[src/rtl/cascade_feature_sequencer.sv]
// Per-window cascade controller: walks stages, streams global feature indices
// through the weight-ROM output register, and collects one verdict per stage.
module cascade_feature_sequencer #(
    parameter int W_ADDR   = 12,
    parameter int N_STAGES = 25,
    parameter int W_STAGE  = 5
) (
    input  logic               clk,
    input  logic               rst,
    input  logic               start,
    output logic               busy,
    output logic               done,
    output logic               detected,
    output logic               stage_rd_en,
    output logic [W_STAGE-1:0] stage_idx,
    input  logic [W_ADDR-1:0]  stage_last_feat,
    output logic               rom_en,
    output logic [W_ADDR-1:0]  rom_addr,
    output logic               feat_valid,
    input  logic               feat_ready,
    output logic [W_ADDR-1:0]  feat_idx,
    output logic               feat_last,
    input  logic               res_valid,
    input  logic               res_pass
);

    // state       | meaning
    // IDLE        | waiting for start
    // LOAD_STAGE  | stage-table read issued for stage_idx
    // LATCH_STAGE | stage-table data captured into r_last
    // FETCH       | issuing features into the ROM output register
    // WAIT_RES    | last feature handed off, waiting for the verdict
    // DONE        | one-cycle done pulse
    typedef enum logic [2:0] {
        S_IDLE,
        S_LOAD_STAGE,
        S_LATCH_STAGE,
        S_FETCH,
        S_WAIT_RES,
        S_DONE
    } state_t;

    localparam logic [W_STAGE-1:0] LP_LAST_STAGE = W_STAGE'(N_STAGES - 1);
    localparam logic [W_ADDR-1:0]  LP_CNT_MAX    = '1;

    state_t              r_state;
    state_t              w_next_state;
    logic [W_ADDR-1:0]   r_cnt;
    logic [W_ADDR-1:0]   r_last;
    logic                r_issued;
    logic [W_STAGE-1:0]  r_stage_idx;
    logic                r_detected;
    logic                r_feat_valid;
    logic [W_ADDR-1:0]   r_feat_idx;
    logic                r_feat_last;
    logic                w_adv;
    logic                w_issue;
    logic                w_cnt_at_last;

    assign w_adv         = !r_feat_valid || feat_ready;
    assign w_cnt_at_last = (r_cnt >= r_last);

    always_comb begin
        w_next_state = r_state;
        stage_rd_en  = 1'b0;
        rom_en       = 1'b0;
        done         = 1'b0;
        w_issue      = 1'b0;
        unique case (r_state)
            S_IDLE: begin
                if (start) w_next_state = S_LOAD_STAGE;
            end
            S_LOAD_STAGE: begin
                stage_rd_en  = 1'b1;
                w_next_state = S_LATCH_STAGE;
            end
            S_LATCH_STAGE: begin
                w_next_state = S_FETCH;
            end
            S_FETCH: begin
                w_issue = w_adv && !r_issued;
                rom_en  = w_issue;
                if (r_feat_valid && feat_ready && r_feat_last) w_next_state = S_WAIT_RES;
            end
            S_WAIT_RES: begin
                if (res_valid) begin
                    if (!res_pass || r_stage_idx == LP_LAST_STAGE) w_next_state = S_DONE;
                    else                                           w_next_state = S_LOAD_STAGE;
                end
            end
            S_DONE: begin
                done         = 1'b1;
                w_next_state = S_IDLE;
            end
            default: w_next_state = S_IDLE;
        endcase
    end

    always_ff @(posedge clk) begin
        if (rst) begin
            r_state      <= S_IDLE;
            r_cnt        <= '0;
            r_last       <= '0;
            r_issued     <= 1'b0;
            r_stage_idx  <= '0;
            r_detected   <= 1'b0;
            r_feat_valid <= 1'b0;
            r_feat_idx   <= '0;
            r_feat_last  <= 1'b0;
        end else begin
            r_state <= w_next_state;
            case (r_state)
                S_IDLE: begin
                    if (start) begin
                        r_cnt       <= '0;
                        r_stage_idx <= '0;
                        r_detected  <= 1'b0;
                    end
                end
                S_LATCH_STAGE: begin
                    r_last   <= stage_last_feat;
                    r_issued <= 1'b0;
                end
                S_FETCH: begin
                    // A stage always issues at least one feature, so last is forced once cnt has passed r_last.
                    if (w_issue) begin
                        r_feat_valid <= 1'b1;
                        r_feat_idx   <= r_cnt;
                        r_feat_last  <= w_cnt_at_last;
                        r_issued     <= w_cnt_at_last;
                        if (r_cnt != LP_CNT_MAX) r_cnt <= r_cnt + 1'b1;
                    end else if (w_adv) begin
                        r_feat_valid <= 1'b0;
                    end
                end
                S_WAIT_RES: begin
                    if (res_valid) begin
                        if (!res_pass)                          r_detected  <= 1'b0;
                        else if (r_stage_idx == LP_LAST_STAGE)  r_detected  <= 1'b1;
                        else                                    r_stage_idx <= r_stage_idx + 1'b1;
                    end
                end
                default: ;
            endcase
        end
    end

    assign busy       = (r_state != S_IDLE) && (r_state != S_DONE);
    assign detected   = r_detected;
    assign stage_idx  = r_stage_idx;
    assign rom_addr   = r_cnt;
    assign feat_valid = r_feat_valid;
    assign feat_idx   = r_feat_idx;
    assign feat_last  = r_feat_last;

endmodule

[config.mk]
export PLATFORM = ihp-sg13g2
export DESIGN_NAME = cascade_feature_sequencer
export DESIGN_NICKNAME = d
export VERILOG_FILES = /design/src/rtl/cascade_feature_sequencer.sv
export SDC_FILE = /design/constraint.sdc
export NUM_CORES = 1
export LEC_CHECK = 0
export BUFFER_PORTS_ARGS = -buffer_cell sg13g2_buf_2
export CAP_MARGIN = 0
export CORE_MARGIN = 25
export CORE_UTILIZATION = 45
export CTS_CLUSTER_DIAMETER = 40
export DETAILED_ROUTE_END_ITERATION = 10
export PLACE_DENSITY = 0.77
export SLEW_MARGIN = 5
export SYNTH_ARGS = -nofsm -noshare
export SYNTH_HDL_FRONTEND = slang
export SYNTH_SLANG_ARGS = --single-unit
export TNS_END_PERCENT = 100
[constraint.sdc]
create_clock -name clk -period 1.64 [get_ports clk]
set_input_delay 0.164 -clock clk [delete_from_list [all_inputs] [get_ports clk]]
set_output_delay 0.164 -clock clk [all_outputs]
set_load 0.01 [all_outputs]
==> results of run 1 <==
layer usage:
metal	GRT usage [%]	share of wire, %	routed length [µm]
Metal2	15.4	55	5490
Metal5	0	0	0
Metal3	8.78	43	4260
Metal4	0	1.5	149
worst max path at each step:
| stage | to | slack (ns) | cells past startpoint |
|---|---|---|---|
| 2_1_floorplan | rom_addr[3] | 0.47 | 5 |
| 3_3_place_gp | rom_addr[3] | 0.23 | 5 |
| 3_5_place_dp | rom_addr[2] | 0.22 | 4 |
| 4_1_cts | rom_en | 0.10 | 5 |
| 5_1_grt | rom_en | 0.04 | 5 |
| 6_report | rom_en | 0.17 | 5 |
worst max-delay path: cells and delay by family, from the launching register on:
family / cells / cell delay [ns]
and+or+nand+nor: 2 / 0.50
buffers and inverters: 3 / 0.34
DFF: 1 / 0.23
final cells by class:
cell class | count | area (µm²) | share of cell area [%]
Multi-Input combinational cell | 241 | 2190 | 37.9
Clock buffer | 9 | 131 | 2.26
Sequential cell | 48 | 2350 | 40.7
Tie cell | 48 | 348 | 6.02
Inverter | 19 | 103 | 1.79
Timing Repair Buffer | 77 | 657 | 11.4
power breakdown:
group	switching [mW]	internal [mW]
Sequential	0.0251	1.64
Clock	0.254	0.202
Combinational	0.204	0.122
Total	0.484	1.97
cells by family (layout without fill, tap and decap cells):
family | Yosys count | after routing | synth area share, %
and+or+nand+nor | 162 | 162 | 28.9
AOI/OAI and AO/OA | 78 | 78 | 16.4
DFF | 48 | 48 | 49.0
buffers and inverters | 33 | 105 | 5.14
other | 1 | 48 | 0.151
muxes | 1 | 1 | 0.378
timing repair:
action | CTS | global route
endpoints found under the setup margin | 0 | 1
setup buffers | 0 | 0
gates resized for setup | 0 | 1
Yosys cell counts, drive strengths merged:
| cell | instances |
|---|---|
| nand2 | 67 |
| dfrbpq | 48 |
| a21oi | 40 |
| inv | 19 |
| nor2b | 19 |
| o21ai | 19 |
| nand2b | 15 |
| buf | 14 |
| nor2 | 14 |
| a221oi | 10 |
| nand3 | 9 |
| nor3 | 9 |
| nand4 | 8 |
| a21o | 5 |
| and2 | 5 |
| a22oi | 4 |
| nor4 | 4 |
| or2 | 4 |
| or3 | 4 |
| and4 | 2 |
| and3 | 1 |
| mux2 | 1 |
| nand3b | 1 |
| tiehi | 1 |
state kept, by name, summed over array words and instances (netlist names), 3 cells and up:
signal / count
feat_idx: 12
r_state: 3
r_last: 12
stage_idx: 5
rom_addr: 12
cells in the final DEF, fill, tap and decap left out:
cell type | netlist | routed
mux2_1 | 1 | 1
nand2_1 | 67 | 67
nor2_1 | 14 | 14
and3_1 | 1 | 1
nor4_2 | 1 | 1
a21oi_1 | 40 | 40
nor2b_1 | 19 | 19
dfrbpq_1 | 48 | 48
a22oi_1 | 4 | 4
inv_1 | 19 | 19
a221oi_1 | 10 | 10
buf_2 | 1 | 54
nand3b_1 | 1 | 1
nand4_1 | 8 | 8
nor3_1 | 9 | 9
buf_1 | 10 | 23
nor4_1 | 3 | 3
o21ai_1 | 19 | 19
buf_4 | 1 | 9
or2_1 | 4 | 4
and4_1 | 2 | 2
nand2b_1 | 15 | 15
a21o_1 | 5 | 5
nand3_1 | 9 | 9
or3_1 | 4 | 4
and2_1 | 5 | 5
tiehi | 1 | 48
==> impl_metrics.json, run 1 <==
{
  "outcome": "completed",
  "slew_headroom_pct": 86.9,
  "maximum_number_of_pins_on_one_net_before_global_route_repair": 9,
  "yosysWarningCount": 1,
  "floorplan.io_pins": 54,
  "core_region_area_um2": 10100,
  "synth_cell_types": 28,
  "via_count_of_the_first_global_routing_pass": 2587,
  "arrival_ns": 1.31,
  "syn_to_final_growth_pct": 20.5,
  "layoutNonFillerInstCount": 442,
  "synth_top_area_cell": "dfrbpq_1",
  "crit_fanout": 8,
  "fmaxAchievable_ghz": 0.680,
  "buffer_ports.inserted": 53,
  "worst_ir_drop_vdd_v": 0.00459,
  "detail_route.drc_violations": 0,
  "post-place-ws_ns": 0.223,
  "grt_usage_pct": 5.85,
  "die-area_um2": 23500,
  "yosysTopAreaCellShare_pct": 49.0,
  "critPathMaxStageDelay_ns": 0.28,
  "post_route_cells_drive_above_1_share_pct": 14.5,
  "grt_pass1_wl_um": 16000,
  "worstSetupStartpointType": "register",
  "r2r_start": "rom_addr[3]",
  "syn_area_per_cell_um2": 14.9,
  "timing_worst_setup_path_type": "register to primary output",
  "timing.final.crit_share_pct": 89.7,
  "route.detailed.vias_per_inst": 5.73,
  "crit_slowest_cell": "or3_1",
  "hold-path-endpoint": "r_last[10]",
  "layout.nets": 462,
  "tritoncts_num_sinks": 48,
  "fin_area_um2": 5780,
  "setup.worst_path.start": "r_state[2]",
  "setup_total_negative_slack_ns": 0,
  "sequential_fraction_of_the_synthesis_area_pct": 49.0,
  "globalRoute.totalOverflow": 0,
  "cts.hold.buffers_added": 0,
  "timing.final.crit_period_ns": 1.47,
  "drt_pre_antenna_iters": 5,
  "fanout_violations": 0,
  "insertedDiodeCount": 0,
  "antenna_violating_nets_post_route": 0,
  "cts_inserted_buffers": 9,
  "finClkSkew_ns": 0.00563,
  "wl_per_cell_um": 22.4,
  "timing_worst_slew_pin_value_ns": 0.329,
  "syn-instance-count": 323,
  "tritoncts": "built",
  "place.detailed.instances": 433,
  "critical-path-top-cell-by-count": "buf_2",
  "total_leakage_power_nw": 287,
  "clock_latency_on_the_worst_skew_pair_ns": 0.23,
  "hold_depth": 3,
  "total_power_mw": 2.45,
  "final.hold.worst_slack_ns": 0.0958,
  "antenna_found_initial": 0,
  "setup_slack_ns": 0.170,
  "yosys_register_bits": 48,
  "clock-root-buffer": "buf_4",
  "start_util_pct": 47.5,
  "min_path_type": "input port to register",
  "clock_path_buffers": 2,
  "routed-via-count": 2532,
  "reg2regPathDepth": 5,
  "max_cap_violations": 0,
  "cts_max_level": 3,
  "chipHeight_um": 153,
  "rows": 26,
  "nFillCells": 581,
  "timing_max_transition_violations_final": 0,
  "routed_wl_um": 9900,
  "cp_cell_sequence": "nand3b_1, or3_1, inv_1, buf_2, buf_2",
  "detail_route.iter0.violations": 154,
  "synth_area_um2": 4800,
  "grt_setup_unrepaired": "no",
  "tap-cell-count": 0,
  "setup.worst_path.end_class": "primary output",
  "worstReg2RegEnd": "rom_addr[7]",
  "power_density_nw_per_um2": 424,
  "gpl.final_weighted_congestion": 0.494,
  "reg2reg_slack_ns": 0.19,
  "timing_hold_violations_final": 0,
  "worst_ep_required_time_ns": 1.48,
  "timing.hold.worst.start": "stage_last_feat[10]",
  "dpl-instance-area_um2": 5650,
  "post_synth_main_area_contributors": "dfrbpq_1 (49%), nand2_1 (10%), a21oi_1 (7.6%), nor2b_1 (3.6%), o21ai_1 (3.6%)",
  "clkTransAtPathRegs_ns": 0.05,
  "timing.final.setup_violations": 0,
  "dpl.hpwl_um": 7970,
  "final_util_pct": 57.3,
  "die_w_um": 153
}
No activity file was read; power rests on OpenSTA's default activity.
==> run 2: changes to the inputs <==
Settings changed: REMOVE_ABC_BUFFERS set to 1.
==> impl_metrics.json, run 2 (synthesized netlist as in run 1, its figures left out) <==
{
  "worstReg2RegEnd": "rom_addr[3]",
  "crit_slowest_cell": "or3_1",
  "syn_to_final_growth_pct": 20.5,
  "multi_input_comb_area_um2": 2190,
  "worstSetupStartpointType": "register",
  "fanout_violations": 0,
  "rows": 26,
  "nFillCells": 592,
  "crit_fanout": 8,
  "setup_total_negative_slack_ns": 0,
  "timing_worst_slew_pin_value_ns": 0.334,
  "gpl.final_weighted_congestion": 0.497,
  "via_count_of_the_first_global_routing_pass": 2555,
  "tritoncts": "built",
  "routed-via-count": 2519,
  "total_leakage_power_nw": 285,
  "clock_latency_on_the_worst_skew_pair_ns": 0.23,
  "min_path_type": "input port to register",
  "tap-cell-count": 0,
  "dpl.hpwl_um": 8040,
  "antenna_violating_nets_post_route": 0,
  "clkTransAtPathRegs_ns": 0.05,
  "power_density_nw_per_um2": 422,
  "die_w_um": 153,
  "post_route_cells_drive_above_1_share_pct": 14.3,
  "cp_cell_sequence": "nand3b_1, or3_1, inv_1, buf_1, buf_2",
  "hold-path-endpoint": "r_last[5]",
  "r2r_start": "rom_addr[3]",
  "chipHeight_um": 153,
  "cts_max_level": 3,
  "most-common-layout-cells": "nand2_1 (67), buf_2 (53), dfrbpq_1 (48), tiehi (48), a21oi_1 (40)",
  "wl_per_cell_um": 22.4,
  "worst_ep_required_time_ns": 1.48,
  "register_area_um2": 2350,
  "worst_ir_drop_vdd_v": 0.00752,
  "hold_depth": 3,
  "timing.final.setup_violations": 0,
  "fin_area_um2": 5780,
  "metal4_wirelength_um": 306,
  "start_util_pct": 47.5,
  "timing_max_transition_violations_final": 0,
  "detail_route.drc_violations": 0,
  "cts.hold.buffers_added": 0,
  "route.detailed.vias_per_inst": 5.70,
  "insertedDiodeCount": 0,
  "grt_pass1_wl_um": 16000,
  "antenna_found_initial": 0,
  "buffer_ports.inserted": 53,
  "timing_worst_setup_path_type": "register to primary output",
  "timing_hold_violations_final": 0,
  "globalRoute.totalOverflow": 0,
  "clock-root-buffer": "buf_4",
  "drt_pre_antenna_iters": 5,
  "fmaxAchievable_ghz": 0.709,
  "max_cap_violations": 0,
  "floorplan.io_pins": 54,
  "critPathMaxStageDelay_ns": 0.24,
  "dpl-instance-area_um2": 5640,
  "reg2reg_slack_ns": 0.25,
  "maximum_number_of_pins_on_one_net_before_global_route_repair": 9,
  "core_region_area_um2": 10100,
  "timing.final.crit_period_ns": 1.41,
  "grt_usage_pct": 5.91,
  "die-area_um2": 23500,
  "grt_setup_unrepaired": "no",
  "outcome": "completed",
  "cts_inserted_buffers": 9,
  "clock_path_buffers": 2,
  "detailroute.wirelength.metal3_um": 4360,
  "finClkSkew_ns": 0.00445,
  "post_cts.resized_instances": 0,
  "routed_wl_um": 9920,
  "reg2regPathDepth": 5,
  "arrival_ns": 1.25,
  "timing.hold.worst.start": "stage_last_feat[5]",
  "setup.worst_path.end_class": "primary output",
  "timing.final.crit_share_pct": 86.0,
  "routedLengthmetal2_um": 5250,
  "final_common_cell": "nand2_1",
  "tritoncts_num_sinks": 48,
  "routed.top_layer": "Metal4",
  "detail_route.iter0.violations": 196,
  "slew_headroom_pct": 86.7,
  "layout.nets": 462
}
[run 2: cell type report]
class                      instances  area share [%]
tie                               48            6.02
multi-input combinational        241            37.9
inverter                          19            1.79
clock buffer                       9            2.26
timing repair buffer              77            11.3
sequential                        48            40.7
[run 2: power breakdown]
| group | switching (mW) | internal (mW) |
|---|---|---|
| Combinational | 0.204 | 0.122 |
| Sequential | 0.0220 | 1.64 |
| Clock | 0.244 | 0.202 |
[run 2: stage by stage]
stage	instances	setup WS (ns)	utilization, %	power, mW	hold WS [ns]
finish	442	0.229	57.3	2.44	0.0970
global route	442	0.0846	57.3	2.55	0.0731
CTS	441	0.125	57.2	2.45	0.0829
detailed placement	432	0.244	55.9	2.01	0.289
global placement	432	0.316	55.9	2.00	0.285
floorplan	356	0.298	-	1.89	0.217
[run 2: routing by layer]
metal,up-vias,track usage (%)
Metal1,1337,-
Metal2,1111,15.4
Metal3,71,8.95
Metal4,0,0.0384
Metal5,-,0
[run 2: worst max-delay path, delay by kind of cell, from the launching register on]
family,cells,cell delay (ns)
buf+inv,3,0.41
flops,1,0.23
simple gates,2,0.37
[run 2: worst max-delay path by stage]
| stage | start | end | slack, ns | cells after the start |
|---|---|---|---|---|
| floorplan | r_state[2] | r_issued | 0.30 | 5 |
| global placement | r_state[0] | rom_addr[10] | 0.32 | 6 |
| detailed placement | r_state[0] | rom_addr[10] | 0.24 | 6 |
| CTS | r_state[0] | rom_en | 0.13 | 5 |
| global route | r_state[0] | rom_en | 0.08 | 5 |
| finish | r_state[0] | rom_en | 0.23 | 5 |
[run 2: repair_timing]
action / 4_1_cts / 5_1_grt
setup buffers: 0 / 1
endpoints found under the setup margin: 0 / 1
endpoints found under the hold margin: 0 / 0
==> run 3: changes to the inputs <==
Settings changed: CORE_MARGIN 25 to 22.
==> impl_metrics.json, run 3 (synthesized netlist as in run 1, its figures left out) <==
{
  "outcome": "completed",
  "tritoncts": "built",
  "floorplan.io_pins": 54,
  "setup_total_negative_slack_ns": 0,
  "clock_latency_on_the_worst_skew_pair_ns": 0.23,
  "final_common_cell": "nand2_1",
  "fmaxAchievable_ghz": 0.699,
  "final_util_pct": 55.2,
  "die_w_um": 147,
  "maximum_number_of_pins_on_one_net_before_global_route_repair": 9,
  "max_cap_violations": 0,
  "timing.final.setup_violations": 0,
  "setup.worst_path.start": "r_state[0]",
  "die-area_um2": 21700,
  "worstReg2RegEnd": "rom_addr[9]",
  "most-common-layout-cells": "nand2_1 (67), buf_2 (53), dfrbpq_1 (48), tiehi (48), a21oi_1 (40)",
  "power_density_nw_per_um2": 420,
  "clock-root-buffer": "buf_4",
  "number_of_setup_buffers_added_after_cts": 0,
  "core_region_area_um2": 10500,
  "routed_wl_um": 9380,
  "timing.final.crit_share_pct": 87.2,
  "timing_worst_setup_path_type": "register to primary output",
  "multi_input_comb_area_um2": 2190,
  "register_area_um2": 2350,
  "finClkSkew_ns": 0.00400,
  "grt_setup_unrepaired": "no",
  "rows": 27,
  "cts.hold.buffers_added": 0,
  "total_leakage_power_nw": 306,
  "dpl.hpwl_um": 7530,
  "fanout_violations": 0,
  "post_cts.resized_instances": 0,
  "chipHeight_um": 147,
  "drt_pre_antenna_iters": 4,
  "timing_max_transition_violations_final": 0,
  "worstSetupStartpointType": "register",
  "wl_per_cell_um": 21.2,
  "reg2reg_slack_ns": 0.21,
  "timing.final.crit_period_ns": 1.43,
  "timing_worst_slew_pin_value_ns": 0.303,
  "grt_usage_pct": 6.09,
  "nFillCells": 636,
  "route.detailed.vias_per_inst": 5.51,
  "tap-cell-count": 0,
  "insertedDiodeCount": 0,
  "crit_end": "rom_en",
  "grt_pass1_wl_um": 14900,
  "globalRoute.totalOverflow": 0,
  "buffer_ports.inserted": 53,
  "post_route_cells_drive_above_1_share_pct": 14.3,
  "arrival_ns": 1.27,
  "clock_path_buffers": 2,
  "detail_route.drc_violations": 0,
  "setup.worst_path.end_class": "primary output",
  "via_count_of_the_first_global_routing_pass": 2506,
  "layout.nets": 462,
  "worst_ir_drop_vdd_v": 0.00441,
  "r2r_start": "r_state[0]",
  "timing_hold_violations_final": 0,
  "antenna_violating_nets_post_route": 0,
  "gpl.final_weighted_congestion": 0.513,
  "cts_inserted_buffers": 9,
  "cts_max_level": 3,
  "slew_headroom_pct": 87.9,
  "clkTransAtPathRegs_ns": 0.05,
  "worst_ep_required_time_ns": 1.48,
  "reg2regPathDepth": 6,
  "tritoncts_num_sinks": 48,
  "min_path_type": "input port to register",
  "syn_to_final_growth_pct": 20.5,
  "crit_fanout": 8,
  "antenna_found_initial": 0,
  "routed-via-count": 2434,
  "start_util_pct": 45.8,
  "detail_route.iter0.violations": 83
}
## run 3: final cells by class
cell class | count | area share (%)
multi-input cells | 241 | 37.9
inverters | 19 | 1.79
flip-flops and latches | 48 | 40.7
repair buffers | 77 | 11.3
tie cells | 48 | 6.02
clock buffers | 9 | 2.26
## run 3: stage by stage
stage / total power [mW] / instances / cell area, µm² / hold WS, ns / worst slack (ns)
floorplan: 1.89 / 356 / 5000 / 0.217 / 0.298
detailed placement: 2.00 / 433 / 5650 / 0.292 / 0.241
finish: 2.43 / 442 / 5780 / 0.0965 / 0.210
CTS: 2.45 / 442 / 5780 / 0.0826 / 0.189
global route: 2.53 / 442 / 5780 / 0.0728 / 0.0995
global placement: 2.00 / 433 / 5650 / 0.289 / 0.314
## run 3: power by group
part           switching, mW  internal, mW
Clock                  0.240         0.202
Sequential            0.0214          1.64
Combinational          0.200         0.121
## run 3: worst min-delay path by stage
stage / to / depth (start not counted) / start / slack (ns)
finish: r_last[3] / 3 / stage_last_feat[3] / 0.1
global placement: feat_idx[0] / 2 / feat_idx[0] / 0.29
detailed placement: feat_idx[1] / 2 / feat_idx[1] / 0.29
CTS: r_last[10] / 3 / stage_last_feat[10] / 0.08
floorplan: feat_idx[0] / 1 / rst / 0.22
global route: r_last[10] / 3 / stage_last_feat[10] / 0.07
## run 3: metal layers
layer   part of all wire, %  wire length, µm  vias to the layer above  track usage (%)
Metal5                 0.11               10                        -                0
Metal4                  1.7              161                        6           0.0216
Metal3                   44             4170                       41             9.65
Metal2                   54             5030                     1051             15.4
Metal1                    -                -                     1336                -
## run 3: critical path, stage by stage, from the launching register on
cell and delay [ns]:
dfrbpq_1 0.23, nand3b_1 0.20, or3_1 0.26, inv_1 0.20, buf_2 0.15
